File: src/rtl/ham_pkg.sv
// Shared types and helpers for the Hamming SECDED decoder pipeline.
// Helpers work on a fixed maximum width; callers pad and pass the live length.
package ham_pkg;

    typedef enum logic [1:0] {
        ERR_NONE = 2'd0,
        ERR_SEC  = 2'd1,
        ERR_DED  = 2'd2
    } err_t;

    localparam int unsigned MAX_ENC  = 127;
    localparam int unsigned MAX_DATA = 120;

    function automatic int unsigned calc_parity_bits(input int unsigned data_bits);
        return $clog2(data_bits) + 1;
    endfunction

    function automatic int unsigned calc_encoded_word(input int unsigned data_bits);
        return data_bits + calc_parity_bits(data_bits);
    endfunction

    function automatic logic is_pow2(input int x);
        return (x > 0) && ((x & (x - 1)) == 0);
    endfunction

    function automatic int unsigned ham_syndrome(input logic [MAX_ENC:1] cw,
                                                 input int unsigned     n);
        int unsigned s;
        s = 0;
        for (int unsigned i = 1; i <= MAX_ENC; i++) begin
            if (i <= n && cw[i]) s = s ^ i;
        end
        return s;
    endfunction

    // Data bits occupy the non-power-of-2 positions, lowest position -> LSB.
    function automatic logic [MAX_DATA-1:0] ham_extract(input logic [MAX_ENC:1] cw,
                                                        input int unsigned     n);
        logic [MAX_DATA-1:0] d;
        int unsigned         k;
        d = '0;
        k = 0;
        for (int unsigned i = 1; i <= MAX_ENC; i++) begin
            if (i <= n && !is_pow2(int'(i)) && k < MAX_DATA) begin
                d[k] = cw[i];
                k    = k + 1;
            end
        end
        return d;
    endfunction

endpackage

File: src/rtl/ham_dec_lane.sv
// One 2-stage SECDED decode lane with valid/ready flow control.
// Error counters are built only when HAM_ERR_CNT_EN is defined.
module ham_dec_lane
    import ham_pkg::*;
#(
    parameter int unsigned DATA_BITS    = 32,
    parameter int unsigned PARITY_BITS  = calc_parity_bits(DATA_BITS),
    parameter int unsigned ENCODED_WORD = DATA_BITS + PARITY_BITS,
    parameter int unsigned CNT_W        = 16
) (
    input  logic                    i_clk,
    input  logic                    i_rst,
    input  logic                    i_valid,
    output logic                    o_ready,
    input  logic [ENCODED_WORD+1:1] i_cw,
    output logic                    o_valid,
    input  logic                    i_ready,
    output logic [DATA_BITS-1:0]    o_data,
    output err_t                    o_err,
    output logic [PARITY_BITS-1:0]  o_syndrome,
    input  logic                    i_cnt_clr,
    output logic [CNT_W-1:0]        o_sec_cnt,
    output logic [CNT_W-1:0]        o_ded_cnt
);

    logic                   adv1, adv2;
    logic                   s1_valid;
    logic [ENCODED_WORD:1]  s1_cw;
    logic [PARITY_BITS-1:0] s1_syn;
    logic                   s1_par;

    logic [MAX_ENC:1]       pad_in, pad_fix;
    logic [PARITY_BITS-1:0] syn_in;
    logic                   par_in;
    logic [ENCODED_WORD:1]  cw_fix;
    err_t                   err_nx;
    logic [DATA_BITS-1:0]   data_nx;

    assign adv2    = !o_valid || i_ready;
    assign adv1    = !s1_valid || adv2;
    assign o_ready = adv1;

    always_comb begin
        pad_in                 = '0;
        pad_in[ENCODED_WORD:1] = i_cw[ENCODED_WORD:1];
        syn_in                 = PARITY_BITS'(ham_syndrome(pad_in, ENCODED_WORD));
        par_in                 = ^i_cw;
    end

    always_comb begin
        cw_fix = s1_cw;
        err_nx = ERR_NONE;
        if (!s1_par) begin
            if (s1_syn != '0) err_nx = ERR_DED;
        end else if (s1_syn == '0) begin
            err_nx = ERR_SEC;
        end else if (32'(s1_syn) <= ENCODED_WORD) begin
            err_nx         = ERR_SEC;
            cw_fix[s1_syn] = ~cw_fix[s1_syn];
        end else begin
            err_nx = ERR_DED;
        end
        pad_fix                 = '0;
        pad_fix[ENCODED_WORD:1] = cw_fix;
        data_nx                 = DATA_BITS'(ham_extract(pad_fix, ENCODED_WORD));
    end

    always_ff @(posedge i_clk) begin
        if (i_rst) begin
            s1_valid   <= 1'b0;
            s1_cw      <= '0;
            s1_syn     <= '0;
            s1_par     <= 1'b0;
            o_valid    <= 1'b0;
            o_data     <= '0;
            o_err      <= ERR_NONE;
            o_syndrome <= '0;
        end else begin
            if (adv1) begin
                s1_valid <= i_valid;
                s1_cw    <= i_cw[ENCODED_WORD:1];
                s1_syn   <= syn_in;
                s1_par   <= par_in;
            end
            // Output registers only change on advance, so a stalled result holds.
            if (adv2) begin
                o_valid <= s1_valid;
                if (s1_valid) begin
                    o_data     <= data_nx;
                    o_err      <= err_nx;
                    o_syndrome <= s1_syn;
                end
            end
        end
    end

`ifdef HAM_ERR_CNT_EN
    logic xfer_out;
    assign xfer_out = o_valid && i_ready;

    always_ff @(posedge i_clk) begin
        if (i_rst || i_cnt_clr) begin
            o_sec_cnt <= '0;
            o_ded_cnt <= '0;
        end else if (xfer_out) begin
            if (o_err == ERR_SEC && o_sec_cnt != '1) o_sec_cnt <= o_sec_cnt + 1'b1;
            if (o_err == ERR_DED && o_ded_cnt != '1) o_ded_cnt <= o_ded_cnt + 1'b1;
        end
    end
`else
    logic unused_cnt_clr;
    assign unused_cnt_clr = i_cnt_clr;
    assign o_sec_cnt      = '0;
    assign o_ded_cnt      = '0;
`endif

endmodule

File: src/rtl/ham_secded_dec_pipe.sv
// Multi-port pipelined Hamming SECDED decoder: NUM_PORTS independent lanes.
// Define HAM_ERR_CNT_EN to build the per-lane SEC/DED error counters.
module ham_secded_dec_pipe
    import ham_pkg::*;
#(
    parameter int unsigned DATA_BITS    = 32,
    parameter int unsigned NUM_PORTS    = 2,
    parameter int unsigned PARITY_BITS  = calc_parity_bits(DATA_BITS),
    parameter int unsigned ENCODED_WORD = DATA_BITS + PARITY_BITS,
    parameter int unsigned CNT_W        = 16
) (
    input  logic                                    i_clk,
    input  logic                                    i_rst,
    input  logic [NUM_PORTS-1:0]                    i_valid,
    output logic [NUM_PORTS-1:0]                    o_ready,
    input  logic [NUM_PORTS-1:0][ENCODED_WORD+1:1]  i_cw,
    output logic [NUM_PORTS-1:0]                    o_valid,
    input  logic [NUM_PORTS-1:0]                    i_ready,
    output logic [NUM_PORTS-1:0][DATA_BITS-1:0]     o_data,
    output logic [NUM_PORTS-1:0][1:0]               o_err,
    output logic [NUM_PORTS-1:0][PARITY_BITS-1:0]   o_syndrome,
    input  logic                                    i_cnt_clr,
    output logic [NUM_PORTS-1:0][CNT_W-1:0]         o_sec_cnt,
    output logic [NUM_PORTS-1:0][CNT_W-1:0]         o_ded_cnt
);

    for (genvar g = 0; g < NUM_PORTS; g++) begin : g_lane
        err_t lane_err;

        ham_dec_lane #(
            .DATA_BITS    (DATA_BITS),
            .PARITY_BITS  (PARITY_BITS),
            .ENCODED_WORD (ENCODED_WORD),
            .CNT_W        (CNT_W)
        ) u_lane (
            .i_clk      (i_clk),
            .i_rst      (i_rst),
            .i_valid    (i_valid[g]),
            .o_ready    (o_ready[g]),
            .i_cw       (i_cw[g]),
            .o_valid    (o_valid[g]),
            .i_ready    (i_ready[g]),
            .o_data     (o_data[g]),
            .o_err      (lane_err),
            .o_syndrome (o_syndrome[g]),
            .i_cnt_clr  (i_cnt_clr),
            .o_sec_cnt  (o_sec_cnt[g]),
            .o_ded_cnt  (o_ded_cnt[g])
        );

        assign o_err[g] = lane_err;
    end

endmodule

File: config.mk
export PLATFORM = asap7
export DESIGN_NAME = ham_secded_dec_pipe
export DESIGN_NICKNAME = d
export VERILOG_FILES = /design/src/rtl/ham_pkg.sv /design/src/rtl/ham_dec_lane.sv /design/src/rtl/ham_secded_dec_pipe.sv
export SDC_FILE = /design/constraint.sdc
export NUM_CORES = 1
export LEC_CHECK = 0
export BUFFER_PORTS_ARGS = -buffer_cell BUFx4_ASAP7_75t_R
export CAP_MARGIN = 20
export CORE_MARGIN = 2.5
export CORE_UTILIZATION = 35
export CORNER = BC
export CTS_BUF_LIST = BUFx8_ASAP7_75t_R
export DETAILED_ROUTE_END_ITERATION = 16
export SETUP_SLACK_MARGIN = 5.0
export SYNTH_ARGS = -nofsm -noshare
export SYNTH_HDL_FRONTEND = slang
export SYNTH_HIERARCHICAL = 1
export SYNTH_MINIMUM_KEEP_SIZE = 0
export SYNTH_SLANG_ARGS = --single-unit
File: constraint.sdc
# times in ps, capacitances in fF
create_clock -name i_clk -period 320 [get_ports i_clk]
set_input_delay 48 -clock i_clk [delete_from_list [all_inputs] [get_ports i_clk]]
set_output_delay 48 -clock i_clk [all_outputs]
set_load 0.5 [all_outputs]
File: asap7_excerpts/config.mk
# Some lines of asap7/config.mk
# The design's config.mk overrides what is set with ?=.
export DONT_USE_CELLS          = *x1p*_ASAP7* *xp*_ASAP7*
export DONT_USE_CELLS          += SDF* ICG*
export IO_PLACER_H             ?= M4
export IO_PLACER_V             ?= M5
export MIN_ROUTING_LAYER       ?= M2
export MIN_CLK_ROUTING_LAYER   ?= M4
export MAX_ROUTING_LAYER       ?= M7
File: asap7_excerpts/tech.lef
# Some lines of asap7/lef/asap7_tech_1x_201209.lef
LAYER M2
  TYPE ROUTING ;
  DIRECTION HORIZONTAL ;
  WIDTH 0.018 ;
  PITCH 0.045 0.036 ;
END M2
LAYER M3
  TYPE ROUTING ;
  DIRECTION VERTICAL ;
  PITCH 0.036 ;
  WIDTH 0.018 ;
END M3
LAYER M4
  TYPE ROUTING ;
  DIRECTION HORIZONTAL ;
  PITCH 0.048 ;
  WIDTH 0.024 ;
END M4
LAYER M5
  TYPE ROUTING ;
  DIRECTION VERTICAL ;
  PITCH 0.048 ;
  WIDTH 0.024 ;
END M5
LAYER M6
  TYPE ROUTING ;
  DIRECTION HORIZONTAL ;
  PITCH 0.064 ;
  WIDTH 0.032 ;
END M6
LAYER M7
  TYPE ROUTING ;
  DIRECTION VERTICAL ;
  PITCH 0.064 ;
  WIDTH 0.032 ;
  TYPE ROUTING ;
  DIRECTION VERTICAL ;
END M7
# Some lines of asap7/lef/asap7sc7p5t_28_R_1x_220121a.lef
SITE asap7sc7p5t
  CLASS CORE ;
  SIZE 0.054 BY 0.270 ;
END asap7sc7p5t
File: asap7_excerpts/setRC.tcl
# Some lines of asap7/setRC.tcl
# Resistance in kohm and capacitance in fF, per um of wire. Final timing uses extracted values instead.
set_layer_rc -layer M2 -resistance 4.62311E-02 -capacitance 1.84542E-01
set_layer_rc -layer M3 -resistance 3.63251E-02 -capacitance 1.53955E-01
set_layer_rc -layer M4 -resistance 2.03083E-02 -capacitance 1.89434E-01
set_layer_rc -layer M5 -resistance 1.93005E-02 -capacitance 1.71593E-01
set_layer_rc -layer M6 -resistance 1.18619E-02 -capacitance 1.76146E-01
set_layer_rc -layer M7 -resistance 1.25311E-02 -capacitance 1.47030E-01
set_wire_rc -signal -resistance 3.23151E-02 -capacitance 1.73323E-01
set_wire_rc -clock -resistance 5.13971E-02 -capacitance 1.44549E-01
File: asap7_excerpts/cells.lib
/* An excerpt, not the whole library; the values are those that the flow read. It holds, for a
   selection of cell families, the type with the most instances after synthesis of the first run.
   Some cells of the worst setup path after layout of the first run are included. Delay tables are
   given for some arcs of that path, cut to the rows and columns near its slews and loads. Where
   several tables fit an arc's edges, the slowest sets its delay; tables that set no delay on this
   path are left out. Units and nominal conditions, the same in each file, are given once.
   Everything else is left out. */
/* asap7/lib/NLDM/asap7sc7p5t_AO_RVT_FF_nldm_211120.lib.gz */
library (asap7sc7p5t_AO_RVT_FF_nldm_211120) {
  delay_model : table_lookup;
  capacitive_load_unit (1,ff);
  leakage_power_unit : "1pW";
  time_unit : "1ps";
  voltage_unit : "1V";
  nom_temperature : 0;
  nom_voltage : 0.77;
  operating_conditions (PVT_0P77V_0C) {
    process : 1;
    temperature : 0;
    voltage : 0.77;
  }
  lu_table_template (delay_template_7x7_x1) {
    variable_1 : input_net_transition;
    variable_2 : total_output_net_capacitance;
  }
  cell (AO222x2_ASAP7_75t_R) {
    area : 0.17496;
    pin (Y) {
      direction : output;
      function : "(A1 * A2) + (B1 * B2) + (C1 * C2)";
      timing () {
        related_pin : "B1";
        timing_sense : positive_unate;
        timing_type : combinational;
        when : "(A1 * !A2 * B2 * C1 * !C2)";
        cell_fall (delay_template_7x7_x1) {
          index_1 ("5, 10");
          index_2 ("23.04, 46.08");
          values ( \
            "60.1022, 87.2903", \
            "61.1681, 88.3587" \
          );
        }
      }
    }
    pin (A1) {
      direction : input;
      capacitance : 0.612009;
      rise_capacitance : 0.604263;
      fall_capacitance : 0.612009;
    }
    pin (A2) {
      direction : input;
      capacitance : 0.577875;
      rise_capacitance : 0.577875;
      fall_capacitance : 0.577731;
    }
    pin (B1) {
      direction : input;
      capacitance : 0.608173;
      rise_capacitance : 0.601094;
      fall_capacitance : 0.608173;
    }
    pin (B2) {
      direction : input;
      capacitance : 0.561761;
      rise_capacitance : 0.561761;
      fall_capacitance : 0.56087;
    }
    pin (C1) {
      direction : input;
      capacitance : 0.652363;
      rise_capacitance : 0.652363;
      fall_capacitance : 0.652259;
    }
    pin (C2) {
      direction : input;
      capacitance : 0.609353;
      rise_capacitance : 0.609353;
      fall_capacitance : 0.602179;
    }
  }
}
/* asap7/lib/NLDM/asap7sc7p5t_INVBUF_RVT_FF_nldm_220122.lib.gz */
library (asap7sc7p5t_INVBUF_RVT_FF_nldm_211120) {
  lu_table_template (delay_template_7x7_x1) {
    variable_1 : input_net_transition;
    variable_2 : total_output_net_capacitance;
  }
  cell (BUFx2_ASAP7_75t_R) {
    area : 0.0729;
    leakage_power () {
      value : 86.9786;
    }
    pin (Y) {
      direction : output;
      function : "A";
    }
    pin (A) {
      direction : input;
      capacitance : 0.577042;
      rise_capacitance : 0.577042;
      fall_capacitance : 0.576706;
    }
  }
  cell (INVx1_ASAP7_75t_R) {
    area : 0.04374;
    leakage_power () {
      value : 32.6162;
    }
    pin (Y) {
      direction : output;
      function : "!A";
    }
    pin (A) {
      direction : input;
      capacitance : 0.683716;
      rise_capacitance : 0.683678;
      fall_capacitance : 0.683716;
    }
  }
  cell (INVx2_ASAP7_75t_R) {
    area : 0.05832;
    pin (Y) {
      direction : output;
      function : "!A";
      timing () {
        related_pin : "A";
        timing_sense : negative_unate;
        timing_type : combinational;
        cell_fall (delay_template_7x7_x1) {
          index_1 ("40, 80");
          index_2 ("5.76, 11.52, 23.04");
          values ( \
            "18.3764, 26.9845, 40.8532", \
            "23.5895, 35.3561, 52.8341" \
          );
        }
      }
    }
    pin (A) {
      direction : input;
      capacitance : 1.32045;
      rise_capacitance : 1.31949;
      fall_capacitance : 1.32045;
    }
  }
}
/* asap7/lib/NLDM/asap7sc7p5t_OA_RVT_FF_nldm_211120.lib.gz */
library (asap7sc7p5t_OA_RVT_FF_nldm_211120) {
  lu_table_template (delay_template_7x7_x1) {
    variable_1 : input_net_transition;
    variable_2 : total_output_net_capacitance;
  }
  cell (OA211x2_ASAP7_75t_R) {
    area : 0.11664;
    pin (Y) {
      direction : output;
      function : "(A1 * B * C) + (A2 * B * C)";
      timing () {
        related_pin : "C";
        timing_sense : positive_unate;
        timing_type : combinational;
        when : "(A1 * A2 * B)";
        cell_fall (delay_template_7x7_x1) {
          index_1 ("10, 20, 40");
          index_2 ("1.44, 2.88");
          values ( \
            "28.6706, 31.5883", \
            "31.9513, 34.8739", \
            "39.046, 41.9706" \
          );
        }
      }
    }
    pin (A1) {
      direction : input;
      capacitance : 0.541166;
      rise_capacitance : 0.536639;
      fall_capacitance : 0.541166;
    }
    pin (A2) {
      direction : input;
      capacitance : 0.570419;
      rise_capacitance : 0.570067;
      fall_capacitance : 0.570419;
    }
    pin (B) {
      direction : input;
      capacitance : 0.437017;
      rise_capacitance : 0.437017;
      fall_capacitance : 0.430291;
    }
    pin (C) {
      direction : input;
      capacitance : 0.447261;
      rise_capacitance : 0.447261;
      fall_capacitance : 0.439142;
    }
  }
  cell (OA21x2_ASAP7_75t_R) {
    area : 0.10206;
    pin (Y) {
      direction : output;
      function : "(A1 * B) + (A2 * B)";
      timing () {
        related_pin : "A1";
        timing_sense : positive_unate;
        timing_type : combinational;
        cell_fall (delay_template_7x7_x1) {
          index_1 ("5, 10, 20, 40, 80");
          index_2 ("1.44, 2.88, 5.76");
          values ( \
            "16.9888, 19.4744, 23.5925", \
            "18.0556, 20.5361, 24.6566", \
            "20.2547, 22.7275, 26.8179", \
            "23.7309, 26.284, 30.5035", \
            "29.0106, 31.7012, 36.047" \
          );
        }
      }
    }
    pin (A1) {
      direction : input;
      capacitance : 0.618357;
      rise_capacitance : 0.61012;
      fall_capacitance : 0.618357;
    }
    pin (A2) {
      direction : input;
      capacitance : 0.64849;
      rise_capacitance : 0.64849;
      fall_capacitance : 0.648421;
    }
    pin (B) {
      direction : input;
      capacitance : 0.636321;
      rise_capacitance : 0.636321;
      fall_capacitance : 0.629252;
    }
  }
  cell (OAI22x1_ASAP7_75t_R) {
    area : 0.1458;
    pin (Y) {
      direction : output;
      function : "(!A1 * !A2) + (!B1 * !B2)";
      timing () {
        related_pin : "B1";
        timing_sense : negative_unate;
        timing_type : combinational;
        when : "(A1 * A2 * !B2)";
        cell_rise (delay_template_7x7_x1) {
          index_1 ("5, 10, 20");
          index_2 ("0.72, 1.44");
          values ( \
            "9.0792, 10.9483", \
            "10.254, 12.1332", \
            "12.2839, 14.3653" \
          );
        }
      }
    }
    pin (A1) {
      direction : input;
      capacitance : 1.19764;
      rise_capacitance : 1.18129;
      fall_capacitance : 1.19764;
    }
    pin (A2) {
      direction : input;
      capacitance : 1.33519;
      rise_capacitance : 1.33519;
      fall_capacitance : 1.33423;
    }
    pin (B1) {
      direction : input;
      capacitance : 1.10439;
      rise_capacitance : 1.10301;
      fall_capacitance : 1.10439;
    }
    pin (B2) {
      direction : input;
      capacitance : 1.24926;
      rise_capacitance : 1.24926;
      fall_capacitance : 1.23281;
    }
  }
}
/* asap7/lib/NLDM/asap7sc7p5t_SIMPLE_RVT_FF_nldm_211120.lib.gz */
library (asap7sc7p5t_SIMPLE_RVT_FF_nldm_250407) {
  lu_table_template (delay_template_7x7) {
    variable_1 : input_net_transition;
    variable_2 : total_output_net_capacitance;
  }
  cell (NAND2x1_ASAP7_75t_R) {
    area : 0.08748;
    cell_leakage_power : 73.0228;
    leakage_power () {
      value : 73.0228;
    }
    pin (Y) {
      direction : output;
      function : "(!A) + (!B)";
    }
    pin (A) {
      direction : input;
      capacitance : 1.07898;
      rise_capacitance : 1.07898;
      fall_capacitance : 1.04531;
    }
    pin (B) {
      direction : input;
      capacitance : 1.08055;
      rise_capacitance : 1.07894;
      fall_capacitance : 1.08055;
    }
  }
  cell (OR4x1_ASAP7_75t_R) {
    area : 0.10206;
    pin (Y) {
      direction : output;
      function : "(A) + (B) + (C) + (D)";
      timing () {
        related_pin : "D";
        timing_sense : positive_unate;
        timing_type : combinational;
        cell_fall (delay_template_7x7) {
          index_1 ("5, 10");
          index_2 ("0.72, 1.44, 2.88");
          values ( \
            "25.4774, 28.3551, 33.0621", \
            "26.2724, 29.148, 33.85" \
          );
        }
      }
    }
    pin (A) {
      direction : input;
      capacitance : 0.65693;
      rise_capacitance : 0.65693;
      fall_capacitance : 0.65538;
    }
    pin (B) {
      direction : input;
      capacitance : 0.613645;
      rise_capacitance : 0.602144;
      fall_capacitance : 0.613645;
    }
    pin (C) {
      direction : input;
      capacitance : 0.612334;
      rise_capacitance : 0.599666;
      fall_capacitance : 0.612334;
    }
    pin (D) {
      direction : input;
      capacitance : 0.630443;
      rise_capacitance : 0.61667;
      fall_capacitance : 0.630443;
    }
  }
  cell (XNOR2x2_ASAP7_75t_R) {
    area : 0.16038;
    cell_leakage_power : 154.365;
    leakage_power () {
      value : 154.365;
    }
    pin (Y) {
      direction : output;
      function : "(A * B) + (!A * !B)";
    }
    pin (A) {
      direction : input;
      capacitance : 1.08224;
      rise_capacitance : 1.07583;
      fall_capacitance : 1.08224;
    }
    pin (B) {
      direction : input;
      capacitance : 1.01434;
      rise_capacitance : 1.01434;
      fall_capacitance : 0.918217;
    }
  }
}
/* asap7/lib/NLDM/asap7sc7p5t_SEQ_RVT_FF_nldm_220123.lib */
library (asap7sc7p5t_SEQ_RVT_FF_nldm_220123) {
  lu_table_template (delay_template_7x7) {
    variable_1 : input_net_transition;
    variable_2 : total_output_net_capacitance;
  }
  cell (DFFHQNx1_ASAP7_75t_R) {
    area : 0.2916;
    leakage_power () {
      value : 150.698;
    }
    pin (QN) {
      direction : output;
      function : "IQN";
      timing () {
        related_pin : "CLK";
        timing_sense : non_unate;
        timing_type : rising_edge;
        cell_rise (delay_template_7x7) {
          index_1 ("5, 10, 20");
          index_2 ("5.76, 11.52");
          values ( \
            "51.6495, 67.6078", \
            "53.2093, 69.1807", \
            "55.7888, 71.7458" \
          );
        }
      }
    }
    pin (CLK) {
      direction : input;
      capacitance : 0.52201;
      rise_capacitance : 0.517449;
      fall_capacitance : 0.52201;
    }
    pin (D) {
      direction : input;
      capacitance : 0.62135;
      rise_capacitance : 0.62135;
      fall_capacitance : 0.619256;
    }
    ff (IQN,IQNN) {
      clocked_on : "CLK";
      next_state : "!D";
    }
  }
}
# Yosys cells after proc, flatten, opt, wreduce, memory -nomap -nowiden
# Index checks and enable logic that the tools add are counted.
[totals] regBits=174 elab_cells=216
[classes] n_mux=100 reduce_logical=18 bitwise=76 order_cmp=6
[op_table] operator="two-way mux 38 bit" n=6
[op_table] operator="two-way mux 5 bit" n=32
[op_table] operator="two-way mux 6 bit" n=14
[op_table] operator="inverter 3 bit" n=26
[op_table] operator="parity 39 bit" n=2
[op_table] operator="bitwise mux 38 bit" n=2
[op_table] operator="two-way mux 4 bit" n=16
[op_table] operator="inverter 2 bit" n=26
[op_table] operator="inverter 4 bit" n=10
[op_table] operator="two-way mux 2 bit" n=12
[op_table] operator="two-way mux 3 bit" n=8
[op_table] operator="< comparator 6 x 7 -> 1 bit, second input constant" n=2
[op_table] operator="binary-select mux 1 bit (select 6 bit)" n=2
[op_table] operator="demux 1 bit (select 6 bit)" n=2
[op_table] operator=">= comparator 6 x 1 -> 1 bit, second input constant" n=2
[op_table] operator="<= comparator 6 bit, second input constant" n=2
[op_table] operator="logical NOT 6 bit" n=2
[op_table] operator="nonzero test 6 bit" n=2
[op_table] operator="inverter 1 bit, first input constant" n=10
[op_table] operator="inverter 5 bit" n=2
[op_table] operator="two-way mux 1 bit" n=6
[op_table] operator="logical NOT 1 bit" n=4
[op_table] operator="logical OR 1 bit" n=4
[op_table] operator="AND reduction 2 bit" n=2
[op_table] operator="other kinds (2)" n=4

# Logic depth before layout (Yosys ltp)
# Gate-level depths: netlist of the first run.
[depth] ltp_word=70 ltp_mapped=11 mapped_depth_nobuf=8

# Cells and area by module
# The synthesis of the first run kept the hierarchy.
[modules_own_cells] module="ham_dec_lane (g_lane[1].u_lane)" area_per_inst_um2=81.983 n_inst=1 cells_per_inst=677
[modules_own_cells] module="ham_dec_lane (g_lane[0].u_lane)" area_per_inst_um2=80.642 n_inst=1 cells_per_inst=649

# Worst setup path after synthesis of the first run
# No wires, ideal clock.
[synth_timing] path_type="register -> register" start="register g_lane[1].u_lane.s1_syn[1]" end="register g_lane[1].u_lane.o_data[31]" arrival_time_ps=232.8 path_slack_ps=77.1 path_stages_with_launch=11 path_cell_list="DFFHQNx1 -> INVx2 -> BUFx6f -> AO21x1 -> OA33x2 -> OA211x2 -> AOI21x1 -> OA222x2 -> BUFx6f -> AOI21x1 -> OA211x2"
[synth_via] elab_chain_cells=8
[synth_rtl] element="start: declaration" line_no="ham_dec_lane.sv:29" text="logic [PARITY_BITS-1:0] s1_syn;"
[synth_rtl] element="start signal: assignment" line_no="ham_dec_lane.sv:82" text="s1_syn <= syn_in;"
[synth_rtl] element="< comparator 6 x 7 -> 1 bit (implied by the code) or >= comparator 6 x 1 -> 1 bit (tied branches)" line_no="ham_dec_lane.sv:59" text="cw_fix[s1_syn] = ~cw_fix[s1_syn];"
[synth_rtl] element="logical AND 1 bit (implied by the code)" line_no="ham_dec_lane.sv:59"
[synth_rtl] element="two-way mux 1 bit (implied by the code)" line_no="ham_dec_lane.sv:59"
[synth_rtl] element="demux 1 bit (select 6 bit)" line_no="ham_dec_lane.sv:59"
[synth_rtl] element="bitwise mux 38 bit" line_no="ham_dec_lane.sv:59"
[synth_rtl] element="two-way mux 38 bit" line_no="ham_dec_lane.sv:57" text="end else if (32'(s1_syn) <= ENCODED_WORD) begin"
[synth_rtl] element="two-way mux 38 bit *" line_no="ham_dec_lane.sv:55" text="end else if (s1_syn == '0) begin"
[synth_rtl] element="two-way mux 38 bit *" line_no="ham_dec_lane.sv:53" text="if (!s1_par) begin"
[synth_rtl] element="end signal: assignment" line_no="ham_dec_lane.sv:89" text="o_data <= data_nx;"
[synth_rtl] element="end: declaration" line_no="ham_dec_lane.sv:18" text="output logic [DATA_BITS-1:0] o_data,"
# Mark *: on every way between the ends. The rest lies on a longest branch, timed or not. The select of a mux whose other input is x is not followed.
# A chain may end at the register's enable or synchronous reset.

# Worst setup path in the final report of the first run
[layout_timing] start="register g_lane[0].u_lane.s1_syn[1]" end="register g_lane[0].u_lane.o_data[25]"
[layout_via] elab_chain_cells=8
[layout_rtl] element="start: declaration" line_no="ham_dec_lane.sv:29"
[layout_rtl] element="start signal: assignment" line_no="ham_dec_lane.sv:82"
[layout_rtl] element="< comparator 6 x 7 -> 1 bit (implied by the code) or >= comparator 6 x 1 -> 1 bit (tied branches)" line_no="ham_dec_lane.sv:59"
[layout_rtl] element="logical AND 1 bit (implied by the code)" line_no="ham_dec_lane.sv:59"
[layout_rtl] element="two-way mux 1 bit (implied by the code)" line_no="ham_dec_lane.sv:59"
[layout_rtl] element="demux 1 bit (select 6 bit)" line_no="ham_dec_lane.sv:59"
[layout_rtl] element="bitwise mux 38 bit" line_no="ham_dec_lane.sv:59"
[layout_rtl] element="two-way mux 38 bit" line_no="ham_dec_lane.sv:57"
[layout_rtl] element="two-way mux 38 bit *" line_no="ham_dec_lane.sv:55"
[layout_rtl] element="two-way mux 38 bit *" line_no="ham_dec_lane.sv:53"
[layout_rtl] element="end signal: assignment" line_no="ham_dec_lane.sv:89"
[layout_rtl] element="end: declaration" line_no="ham_dec_lane.sv:18"
# Marked as above.

# Cells and area after synthesis of the first run, for the excerpt's cell types
[synth_cell_usage] cell="DFFHQNx1" n=174 total_area_um2=50.738
[synth_cell_usage] cell="INVx1" n=150 total_area_um2=6.561
[synth_cell_usage] cell="BUFx2" n=136 total_area_um2=9.914
[synth_cell_usage] cell="XNOR2x2" n=126 total_area_um2=20.208
[synth_cell_usage] cell="NAND2x1" n=115 total_area_um2=10.060
[synth_cell_usage] cell="OA211x2" n=111 total_area_um2=12.947
[synth_cell_usage] cell="OAI22x1" n=29 total_area_um2=4.228
[synth_cell_usage] cell="OA21x2" n=21 total_area_um2=2.143
[synth_cell_usage] cell="OR4x1" n=3 total_area_um2=0.306
[synth_cell_usage] cell="INVx2" n=3 total_area_um2=0.175
[synth_cell_usage] cell="AO222x2" n=1 total_area_um2=0.175
[synth_cell_usage] cell="other types (26)" n=457 total_area_um2=45.169
[synth_cell_usage] cell="total" n=1326 total_area_um2=162.625

# Cell delays on the worst setup path of the routed design of the first run
# Loads are pin plus wire capacitance. Wire resistance can move a delay away from a plain table lookup.
[layout_launch] path_type="register -> register" launch_clk_at_ps=51.1
[layout_path_arcs] cell="DFFHQNx1" arc="CLK->QN" edges="rise->rise" input_wire_delay_ps=0.0 input_transition_ps=15.0 fanout=11 load_fF=10.07 arc_delay_ps=65.5
[layout_path_arcs] cell="INVx2" arc="A->Y" edges="rise->fall" input_wire_delay_ps=1.7 input_transition_ps=70.2 fanout=10 load_fF=8.03 arc_delay_ps=26.3
[layout_path_arcs] cell="OA211x2" arc="C->Y" edges="fall->fall" input_wire_delay_ps=0.7 input_transition_ps=36.7 fanout=1 load_fF=0.76 arc_delay_ps=36.5
[layout_path_arcs] cell="OA21x2" arc="A1->Y" edges="fall->fall" input_wire_delay_ps=0.1 input_transition_ps=9.6 fanout=1 load_fF=0.83 arc_delay_ps=16.9
[layout_path_arcs] cell="OR4x1" arc="D->Y" edges="fall->fall" input_wire_delay_ps=0.1 input_transition_ps=6.5 fanout=1 load_fF=0.70 arc_delay_ps=25.6
[layout_path_arcs] cell="AO222x2" arc="B1->Y" edges="fall->fall" input_wire_delay_ps=0.1 input_transition_ps=9.7 fanout=32 load_fF=26.21 arc_delay_ps=62.6
[layout_path_arcs] cell="OA21x2" arc="A1->Y" edges="fall->fall" input_wire_delay_ps=2.7 input_transition_ps=77.4 fanout=1 load_fF=1.16 arc_delay_ps=28.1
[layout_path_arcs] cell="OAI22x1" arc="B1->Y" edges="fall->rise" input_wire_delay_ps=0.1 input_transition_ps=8.9 fanout=1 load_fF=0.71 arc_delay_ps=9.9
[layout_path_end] arrival_time_ps=328.1 t_required_ps=356.8 path_slack_ps=28.7

==> results of run 1 <==
cell type report:
cell class	count	area [sq um]	area share
clock inverters	13	1.50	0.00824
inverters	153	6.74	0.0370
clock buffers	19	3.32	0.0182
well taps	158	4.61	0.0253
multi-input cells	844	93.2	0.511
repair buffers	190	19.3	0.106
tie cells	64	2.80	0.0154
flip-flops and latches	174	50.7	0.279
path summary, 6_finish.rpt:
| check | from | end | slack, ps | depth (start not counted) |
|---|---|---|---|---|
| setup / recovery | g_lane[0].u_lane/s1_syn[1] | g_lane[0].u_lane/o_data[25] | 29 | 7 |
| hold / removal | i_valid[0] | g_lane[0].u_lane/s1_valid | 16 | 2 |
| setup reg to reg | g_lane[0].u_lane/s1_syn[1] | g_lane[0].u_lane/o_data[25] | 29 | 7 |
| hold reg to reg | g_lane[0].u_lane/o_data[29] | g_lane[0].u_lane/o_data[29] | 36 | 1 |
per-layer routing:
metal / global-route usage / vias up
M6: 0 / 0
M5: 0.0295 / 0
M4: 0.0290 / 177
M2: 0.146 / 6138
M1: - / 4485
M3: 0.146 / 553
M7: 0 / -
sequential cells by signal, summed over array words and instances, names as in the netlist:
name / cells
g_lane.u_lane/s1_par: 2
g_lane.u_lane/s1_cw: 76
g_lane.u_lane/o_syndrome: 12
g_lane.u_lane/o_data: 64
g_lane.u_lane/s1_syn: 12
g_lane.u_lane/o_valid: 2
g_lane.u_lane/o_err: 4
g_lane.u_lane/s1_valid: 2
layout by cell type, fill, tap and decap left out, drive strengths merged:
cell	count
AO222	1
AND4	9
BUF	209
AO221	1
OA33	1
OR3	48
OAI21	36
AOI21	44
TIELO	64
AND3	41
NOR2	57
AO21	85
OA211	111
CKINVDC	2
AO32	3
OR4	3
XOR2	18
OA222	2
AO22	1
XNOR2	126
NAND2	115
INV	164
AND2	21
DFFHQN	174
AND5	3
NOR3	1
OR5	3
OA21	21
OR2	62
OA31	1
AOI211	1
OAI22	29
metrics by stage:
| step | power, mW | area [sq um] |
|---|---|---|
| global route | 3.13 | 182 |
| global placement | 2.43 | 177 |
| floorplan | 2.31 | 165 |
| detailed placement | 2.44 | 177 |
| finish | 3.03 | 182 |
| CTS | 3.04 | 182 |
critical path: stages (launching register included):
cell and delay [ps]:
DFFHQNx1 65, INVx2 26, OA211x2 36, OA21x2 17, OR4x1 26, AO222x2 63
OA21x2 28, OAI22x1 10
cell families (layout without fill, tap and decap cells):
kind of cell,after synthesis,in the layout,share of synthesized area
AOI/OAI and AO/OA,337,337,0.232
xor gates and xnor gates,144,144,0.142
buffers and inverters,306,375,0.115
DFF,174,174,0.312
other,2,64,0.000538
and+or+nand+nor,363,363,0.199
power groups by stage:
| stage | Sequential, mW | Clock [mW] | Combinational [mW] |
|---|---|---|---|
| floorplan | 0.996 | 0 | 1.32 |
| global placement | 1.03 | 0 | 1.40 |
| detailed placement | 1.03 | 0 | 1.41 |
| CTS | 1.00 | 0.629 | 1.41 |
| global route | 1.01 | 0.654 | 1.47 |
| finish | 1.00 | 0.621 | 1.41 |
==> summary.md, run 1 <==
| Metric | Value |
|---|---|
| Status | finished, final reports clean |
| Tot GR Track Use | 0.0718 |
| Peak supply drop | 0.00678 V |
| Worst setup EP type | flip-flop |
| Mapped Avg Cell Area | 0.123 sq um |
| Wire per inst | 2.65 um |
| DR WL M4 | 348 um |
| Postcts setup bufs | 0 |
| Drt pass-1 iters | 4 |
| Clock buffer depth | 2 |
| Final worst slack | 28.7 ps |
| Total grt overflow | 0 |
| First-pass GRT wire length | 6.20 mm |
| Num ports | 233 |
| Crit share post-route | 0.910 |
| Critical path class | reg -> reg |
| TNS Setup | 0 ps |
| GPL Wtd Cong | 0.558 |
| Register area share after synthesis | 0.312 |
| Yosys reg bits | 174 |
| Worst slew pin tran | 153 ps |
| Yosys warning count | 34 |
| Comb pwr share | 0.464 |
| Max Clock Freq | 3430 MHz |
| Max Slew Vio Count | 0 |
| Wl on M2 | 1.56 mm |
| Worst-Skew Late Latency | 53 ps |
| CTS tree | built |
| Req. time, crit path | 357 ps |
| Final setup vio count | 0 |
| Register share of total power | 0.331 |
| Clock network fraction of design power | 0.205 |
| Post-Route WL | 4.28 mm |
| Fillers | 2305 |
| Post-synth top area cell | DFFHQNx1 |
| Core area | 458 sq um |
| Post-place setup slack | 34.5 ps |
| Psw | 1.12 mW |
| Synth area leaders | DFFHQNx1, XNOR2x2, OA211x2 |
| Final hold vios | 0 |
| Routed vias/inst | 7.03 |
| Arr. time, crit path | 328 ps |
| P&R area growth vs syn | 12.0% |
| Final min period | 291 ps |
| Post-Syn Area | 163 sq um |
| CTS buffer count | 17 |
| Largest net degree at the start of global routing | 63 |
| Slew margin rel. | 0.522 |
| Cell count after synthesis | 1326 |
| Total die area | 705 sq um |
| Share of cells above drive strength 1 | 0.404 |
| Crit start category | flip-flop |
| Yosys top cell area share | 0.312 |
| Final core occ | 0.397 |
| Starting Density | 0.355 |
| Hold Buf Count CTS | 0 |
| Max_cap viols | 0 |
| Placed Cells | 1583 |
| Clock sink total | 174 |
| Root Driver | BUFx8 |
| Final hold slack | 16.3 ps |
| Synth top cells by count | DFFHQNx1, INVx1, BUFx2 |
| Post-CTS Resized | 0 |
| Hold Crit Class | in -> reg |
| Max Fanout on Critical Path | 32 |
| Number of global-route vias before repair | 10300 |
| H-Tree Depth | 4 |
| Clock-pin slew on the worst setup and hold paths | 15 ps |
| Most common cell in the netlist | DFFHQNx1 |
| Unique masters post-synth | 37 |
| Final nets | 1529 |
| Clock Skews | 4.18 ps |
| Internal | 1.91 mW |
| Routed via count | 11400 |
| Row count | 79 |
| Routed Antenna Nets | 0 |
| Ys async rst share | 0 |
| PwrDens | 16700 nW/um^2 |
| Static leakage | 122 nW |
| Finished Layout Cells | 1615 |
| Max layer used | M5 |
| DRC viols | 0 |
| IO Port Bufs | 167 |
| M3 wire length | 2.11 mm |
| Sw Share | 0.370 |
| Detailed placer's ending HPWL | 3.43 mm |
| Die H | 26.6 um |
| Unrepaired setup endpoints after global routing | no |
| ANT cells | 0 |
| DRT iter0 DRCs | 258 |
| Die width | 26.6 um |
| Main flop type after synthesis | DFFHQNx1 |
Note: power is estimated with default switching activity, not from simulation.
==> run 2, diff against run 1 <==
--- a/config.mk
+++ b/config.mk
@@ -7,11 +7,14 @@
 export LEC_CHECK = 0
 export BUFFER_PORTS_ARGS = -buffer_cell BUFx4_ASAP7_75t_R
 export CAP_MARGIN = 20
+export CELL_PAD_IN_SITES_DETAIL_PLACEMENT = 1
+export CELL_PAD_IN_SITES_GLOBAL_PLACEMENT = 1
 export CORE_MARGIN = 2.5
 export CORE_UTILIZATION = 35
 export CORNER = BC
 export CTS_BUF_LIST = BUFx8_ASAP7_75t_R
 export DETAILED_ROUTE_END_ITERATION = 16
+export PLACE_DENSITY_LB_ADDON = 0.1
 export SETUP_SLACK_MARGIN = 5.0
 export SYNTH_ARGS = -nofsm -noshare
 export SYNTH_HDL_FRONTEND = slang
==> run 2 against run 1 <==
  * Combinational power up 3%
  * Critical path depth unchanged
  * Clock power down 3%
  * Setup slack worse by 7.5 ps
  * Fmax down 2.5%
  * Final area about the same
  * Clock-buffer cell count unchanged
  * Sequential power about the same
  * Worst hold slack worse by 4.9 ps
  * Sequential share of layout area about the same
  * Sequential cell count unchanged
  * Register-to-register slack worse by 8 ps
==> summary.md, run 2 (same netlist as run 1, synthesis figures left out) <==
| Metric | Value |
|---|---|
| Status | finished, final reports clean |
| Top flop regs | g_lane.u_lane/s1_cw (76), g_lane.u_lane/o_data (64) |
| Final setup vio count | 0 |
| Max_cap viols | 0 |
| Detailed placer's ending HPWL | 3.71 mm |
| Final hold vios | 0 |
| Routed vias/inst | 6.97 |
| DRT iter0 DRCs | 223 |
| Clock Skews | 4.47 ps |
| Number of global-route vias before repair | 10800 |
| Drt pass-1 iters | 4 |
| Top reg by flops | g_lane.u_lane/s1_cw |
| Clock-pin slew on the worst setup and hold paths | 14 ps |
| First-pass GRT wire length | 6.67 mm |
| Core area | 458 sq um |
| Worst-Skew Late Latency | 53 ps |
| Routed via count | 11300 |
| Final nets | 1533 |
| GPL Wtd Cong | 0.562 |
| Storage cell area | 50.7 sq um |
| Max reg flops | 76 |
| Die width | 26.6 um |
| TNS Setup | 0 ps |
| Root Driver | BUFx8 |
| Row count | 79 |
| Fillers | 2849 |
| Final min period | 299 ps |
| Final hold slack | 11.5 ps |
| Max Fanout on Critical Path | 32 |
| Arr. time, crit path | 336 ps |
| Worst slew pin tran | 190 ps |
| Num ports | 233 |
| Worst hold path startpoint | i_rst |
| Req. time, crit path | 357 ps |
| Die H | 26.6 um |
| CP startpoint | g_lane[0].u_lane/s1_syn[1] |
| Routed Antenna Nets | 0 |
| IO Port Bufs | 167 |
| Critical path class | reg -> reg |
| DR WL M4 | 309 um |
| R2R cell count | 7 |
| Worst setup EP type | flip-flop |
| Wire per inst | 2.84 um |
| Unrepaired setup endpoints after global routing | no |
| Largest net degree at the start of global routing | 63 |
| ANT cells | 0 |
| Most frequent cells in the layout | DFFHQNx1, BUFx4, INVx1, XNOR2x2, NAND2x1 |
| Crit start category | flip-flop |
| P&R area growth vs syn | 12.0% |
| H-Tree Depth | 4 |
| Post-CTS Resized | 0 |
| Max Clock Freq | 3350 MHz |
| Post-Route WL | 4.60 mm |
| Wl on M2 | 1.61 mm |
| Postcts setup bufs | 0 |
| Slew margin rel. | 0.406 |
| Max Slew Vio Count | 0 |
| CTS buffer count | 17 |
| DRC viols | 0 |
| PwrDens | 16800 nW/um^2 |
| Multi-input logic area | 93.2 sq um |
| Starting Density | 0.355 |
| Clock sink total | 174 |
| Hold-critical path depth | 2 |
| Commonest non-fill, non-tap cell in the layout | DFFHQNx1 |
| FF-to-FF Start | g_lane[0].u_lane/s1_syn[1] |
| Peak supply drop | 0.00601 V |
| Hold Buf Count CTS | 0 |
| Total grt overflow | 0 |
| Static leakage | 122 nW |
| Hold Crit Class | in -> reg |
| Crit share post-route | 0.934 |
| M3 wire length | 2.38 mm |
| Share of cells above drive strength 1 | 0.405 |
| Total die area | 705 sq um |
| Tot GR Track Use | 0.0782 |
| Clock buffer depth | 2 |
| CTS tree | built |
[run 2: cell count changes in the layout (fill, tap and decap cells not counted), sizes merged]
| cell | change |
|---|---|
| CKINVDC | -2 |
| INV | +1 |
| BUF | +4 |
[run 2: metal layers]
| metal | vias up | share of wire | track usage |
|---|---|---|---|
| M5 | 2 | 0.066 | 0.0347 |
| M1 | 4492 | - | - |
| M6 | 0 | 0.00065 | 0 |
| M4 | 175 | 0.067 | 0.0322 |
| M7 | - | 0 | 0 |
| M3 | 431 | 0.52 | 0.169 |
| M2 | 6174 | 0.35 | 0.143 |
[run 2: layout make-up]
type | count | area share
clock buffers | 19 | 0.0183
inverters | 153 | 0.0370
multi-input cells | 844 | 0.512
well taps | 158 | 0.0253
clock inverters | 12 | 0.00481
tie cells | 64 | 0.0154
repair buffers | 194 | 0.109
flip-flops and latches | 174 | 0.279
[run 2: final timing paths]
| check | endpoint | slack (ps) |
|---|---|---|
| hold / removal | g_lane[0].u_lane/o_data[2] | 11 |
| hold reg to reg | g_lane[0].u_lane/o_data[21] | 35 |
| setup / recovery | g_lane[0].u_lane/o_data[0] | 21 |
| setup reg to reg | g_lane[0].u_lane/o_data[0] | 21 |
[run 2: worst max-delay path, stage by stage, from the launching register on]
cell      delay (ps)
DFFHQNx1          67
INVx2             27
OA211x2           37
OA21x2            17
OR4x1             26
AO222x2           63
AO21x1            30
AOI21x1            9
[run 2: power by group]
part           internal [mW]  switching [mW]  leakage (nW)  total [mW]
clock                  0.286           0.317          3.48       0.602
combinational          0.717           0.729          90.8        1.45
sequential             0.921          0.0841          28.1        1.01
[run 2: metrics by stage]
step / setup slack [ps] / area, sq um / util / total power, mW / cells
floorplan: 77.1 / 165 / - / 2.31 / 1388
global placement: 29.1 / 178 / 0.388 / 2.48 / 1587
detailed placement: 28.5 / 178 / 0.388 / 2.48 / 1587
CTS: 24.9 / 182 / 0.397 / 3.08 / 1618
global route: 15.3 / 182 / 0.397 / 3.16 / 1618
finish: 21.2 / 182 / 0.397 / 3.05 / 1618
==> run 3, diff against run 2 <==
--- a/config.mk
+++ b/config.mk
@@ -10,7 +10,7 @@
 export CELL_PAD_IN_SITES_DETAIL_PLACEMENT = 1
 export CELL_PAD_IN_SITES_GLOBAL_PLACEMENT = 1
 export CORE_MARGIN = 2.5
-export CORE_UTILIZATION = 35
+export CORE_UTILIZATION = 45
 export CORNER = BC
 export CTS_BUF_LIST = BUFx8_ASAP7_75t_R
 export DETAILED_ROUTE_END_ITERATION = 16
==> run 3 against run 2 <==
  * Worst hold slack better by 3.3 ps
  * Die area is 18% lower
  * Final cell count is 1.4% lower
  * Sequential power hardly changed
  * Clock-buffer cell count is 1 lower
  * Non-clock buffer count is 1 lower
  * Total power is 1.8% lower
  * Critical path depth is 1 higher
  * Largest cell class unchanged
==> summary.md, run 3 (same netlist as run 1, synthesis figures left out) <==
| Metric | Value |
|---|---|
| Status | finished, final reports clean |
| Final hold slack | 14.7 ps |
| Drt pass-1 iters | 4 |
| Most frequent cells in the layout | DFFHQNx1, BUFx4, INVx1, XNOR2x2, NAND2x1 |
| Clock sink total | 174 |
| H-Tree Depth | 4 |
| GPL Wtd Cong | 0.611 |
| Die width | 24.0 um |
| Hold Buf Count CTS | 0 |
| Slew margin rel. | 0.474 |
| Top reg by flops | g_lane.u_lane/s1_cw |
| Postcts setup bufs | 0 |
| CTS tree | built |
| Critical path class | reg -> reg |
| Post-Route WL | 4.34 mm |
| Core area | 353 sq um |
| M3 wire length | 2.27 mm |
| Max Slew Vio Count | 0 |
| Final nets | 1532 |
| Tot GR Track Use | 0.0888 |
| Crit share post-route | 0.918 |
| Unrepaired setup endpoints after global routing | no |
| Internal | 1.90 mW |
| Clock buffer depth | 2 |
| Final setup vio count | 0 |
| Static leakage | 122 nW |
| Comb pwr share | 0.478 |
| Wl on M2 | 1.51 mm |
| Arr. time, crit path | 329 ps |
| Worst slew pin tran | 168 ps |
| ANT cells | 0 |
| CTS buffer count | 17 |
| Routed vias/inst | 7.17 |
| Die H | 24.0 um |
| Row count | 69 |
| Top flop regs | g_lane.u_lane/s1_cw (76), g_lane.u_lane/o_data (64) |
| Worst setup EP type | flip-flop |
| DR WL M4 | 267 um |
| DRC viols | 0 |
| Detailed placer's ending HPWL | 3.53 mm |
| Routed Antenna Nets | 0 |
| Wire per inst | 2.72 um |
| Max layer used | M5 |
| Post-CTS Resized | 0 |
| Number of global-route vias before repair | 11000 |
| Largest net degree at the start of global routing | 63 |
| PwrDens | 16600 nW/um^2 |
| Max Clock Freq | 3410 MHz |
| Root Driver | BUFx8 |
| Num ports | 233 |
| First-pass GRT wire length | 6.42 mm |
| Crit start category | flip-flop |
| Total grt overflow | 0 |
| Psw | 1.10 mW |
| Max Fanout on Critical Path | 32 |
| Sw Share | 0.367 |
| IO Port Bufs | 167 |
| P&R area growth vs syn | 11.2% |
| Hold Crit Class | in -> reg |
| Clock-pin slew on the worst setup and hold paths | 15 ps |
| Share of cells above drive strength 1 | 0.404 |
| Commonest non-fill, non-tap cell in the layout | DFFHQNx1 |
| Clock Skews | 3.61 ps |
| Final min period | 294 ps |
| Max_cap viols | 0 |
| Peak supply drop | 0.00472 V |
| Max reg flops | 76 |
| Clock network fraction of design power | 0.187 |
| Total die area | 576 sq um |
| TNS Setup | 0 ps |
| DRT iter0 DRCs | 246 |
| Req. time, crit path | 356 ps |
| Worst-Skew Late Latency | 50 ps |
| Register share of total power | 0.335 |
| Fillers | 2458 |
| Routed via count | 11400 |
| Starting Density | 0.461 |
| Final hold vios | 0 |
[run 3: cell count changes in the layout (fill, tap and decap cells not counted)]
| cell | change |
|---|---|
| BUFx6f | -3 |
| INVx4 | -2 |
| INVx2 | +1 |
| BUFx3 | +2 |
| BUFx8 | -1 |
| INVx3 | +1 |
| INVx5 | -2 |
| INVx1 | +1 |
[run 3: layout make-up]
| cell class | instances | area [sq um] | area share |
|---|---|---|---|
| Multi-Input combinational cell | 844 | 93.2 | 0.515 |
| Sequential cell | 174 | 50.7 | 0.281 |
| Timing Repair Buffer | 193 | 19.6 | 0.108 |
| Inverter | 153 | 6.74 | 0.0372 |
| Tap cell | 138 | 4.02 | 0.0223 |
| Clock buffer | 18 | 3.15 | 0.0174 |
| Tie cell | 64 | 2.80 | 0.0155 |
| Clock inverter | 11 | 0.671 | 0.00371 |
[run 3: worst max-delay path, stage by stage, from the launching register on]
cell and delay [ps]:
DFFHQNx1 53, BUFx6f 26, NAND2x1 20, NOR2x2 23
AO21x1 20, OR4x1 25, AO222x2 64, AO21x1 30
AOI21x1 9
[run 3: final timing paths]
kind,start,endpoint,slack [ps],cells after the start
worst max-delay path,g_lane[0].u_lane/s1_syn[2],g_lane[0].u_lane/o_data[1],26,8
worst min-delay path,i_rst,g_lane[0].u_lane/o_valid,15,2
worst min register to register,g_lane[0].u_lane/o_data[28],g_lane[0].u_lane/o_data[28],36,1
worst max register to register,g_lane[0].u_lane/s1_syn[2],g_lane[0].u_lane/o_data[1],26,8
[run 3: per-layer routing]
metal  track usage  up-vias
M1               -     4488
M2           0.162     6282
M3           0.197      479
M4          0.0298      193
M5          0.0396        0
M6               0        0
M7               0        -
[run 3: power by group through the flow]
stage               Combinational [mW]  Clock, mW  Sequential [mW]
floorplan                         1.32          0            0.996
global placement                  1.42          0             1.03
detailed placement                1.43          0             1.03
CTS                               1.43      0.568             1.00
global route                      1.49      0.592             1.01
finish                            1.43      0.561             1.00
[run 3: per-stage QoR]
step                      utilization  instances  setup WS (ps)  total power [mW]  area, sq um
after floorplan                     -       1388           77.1              2.31          165
after global placement          0.501       1566           32.7              2.45          177
after detailed placement        0.501       1566           31.4              2.46          177
after CTS                       0.512       1595           28.8              3.00          181
after global routing            0.512       1595           18.2              3.09          181
final                           0.512       1595           26.4              3.00          181
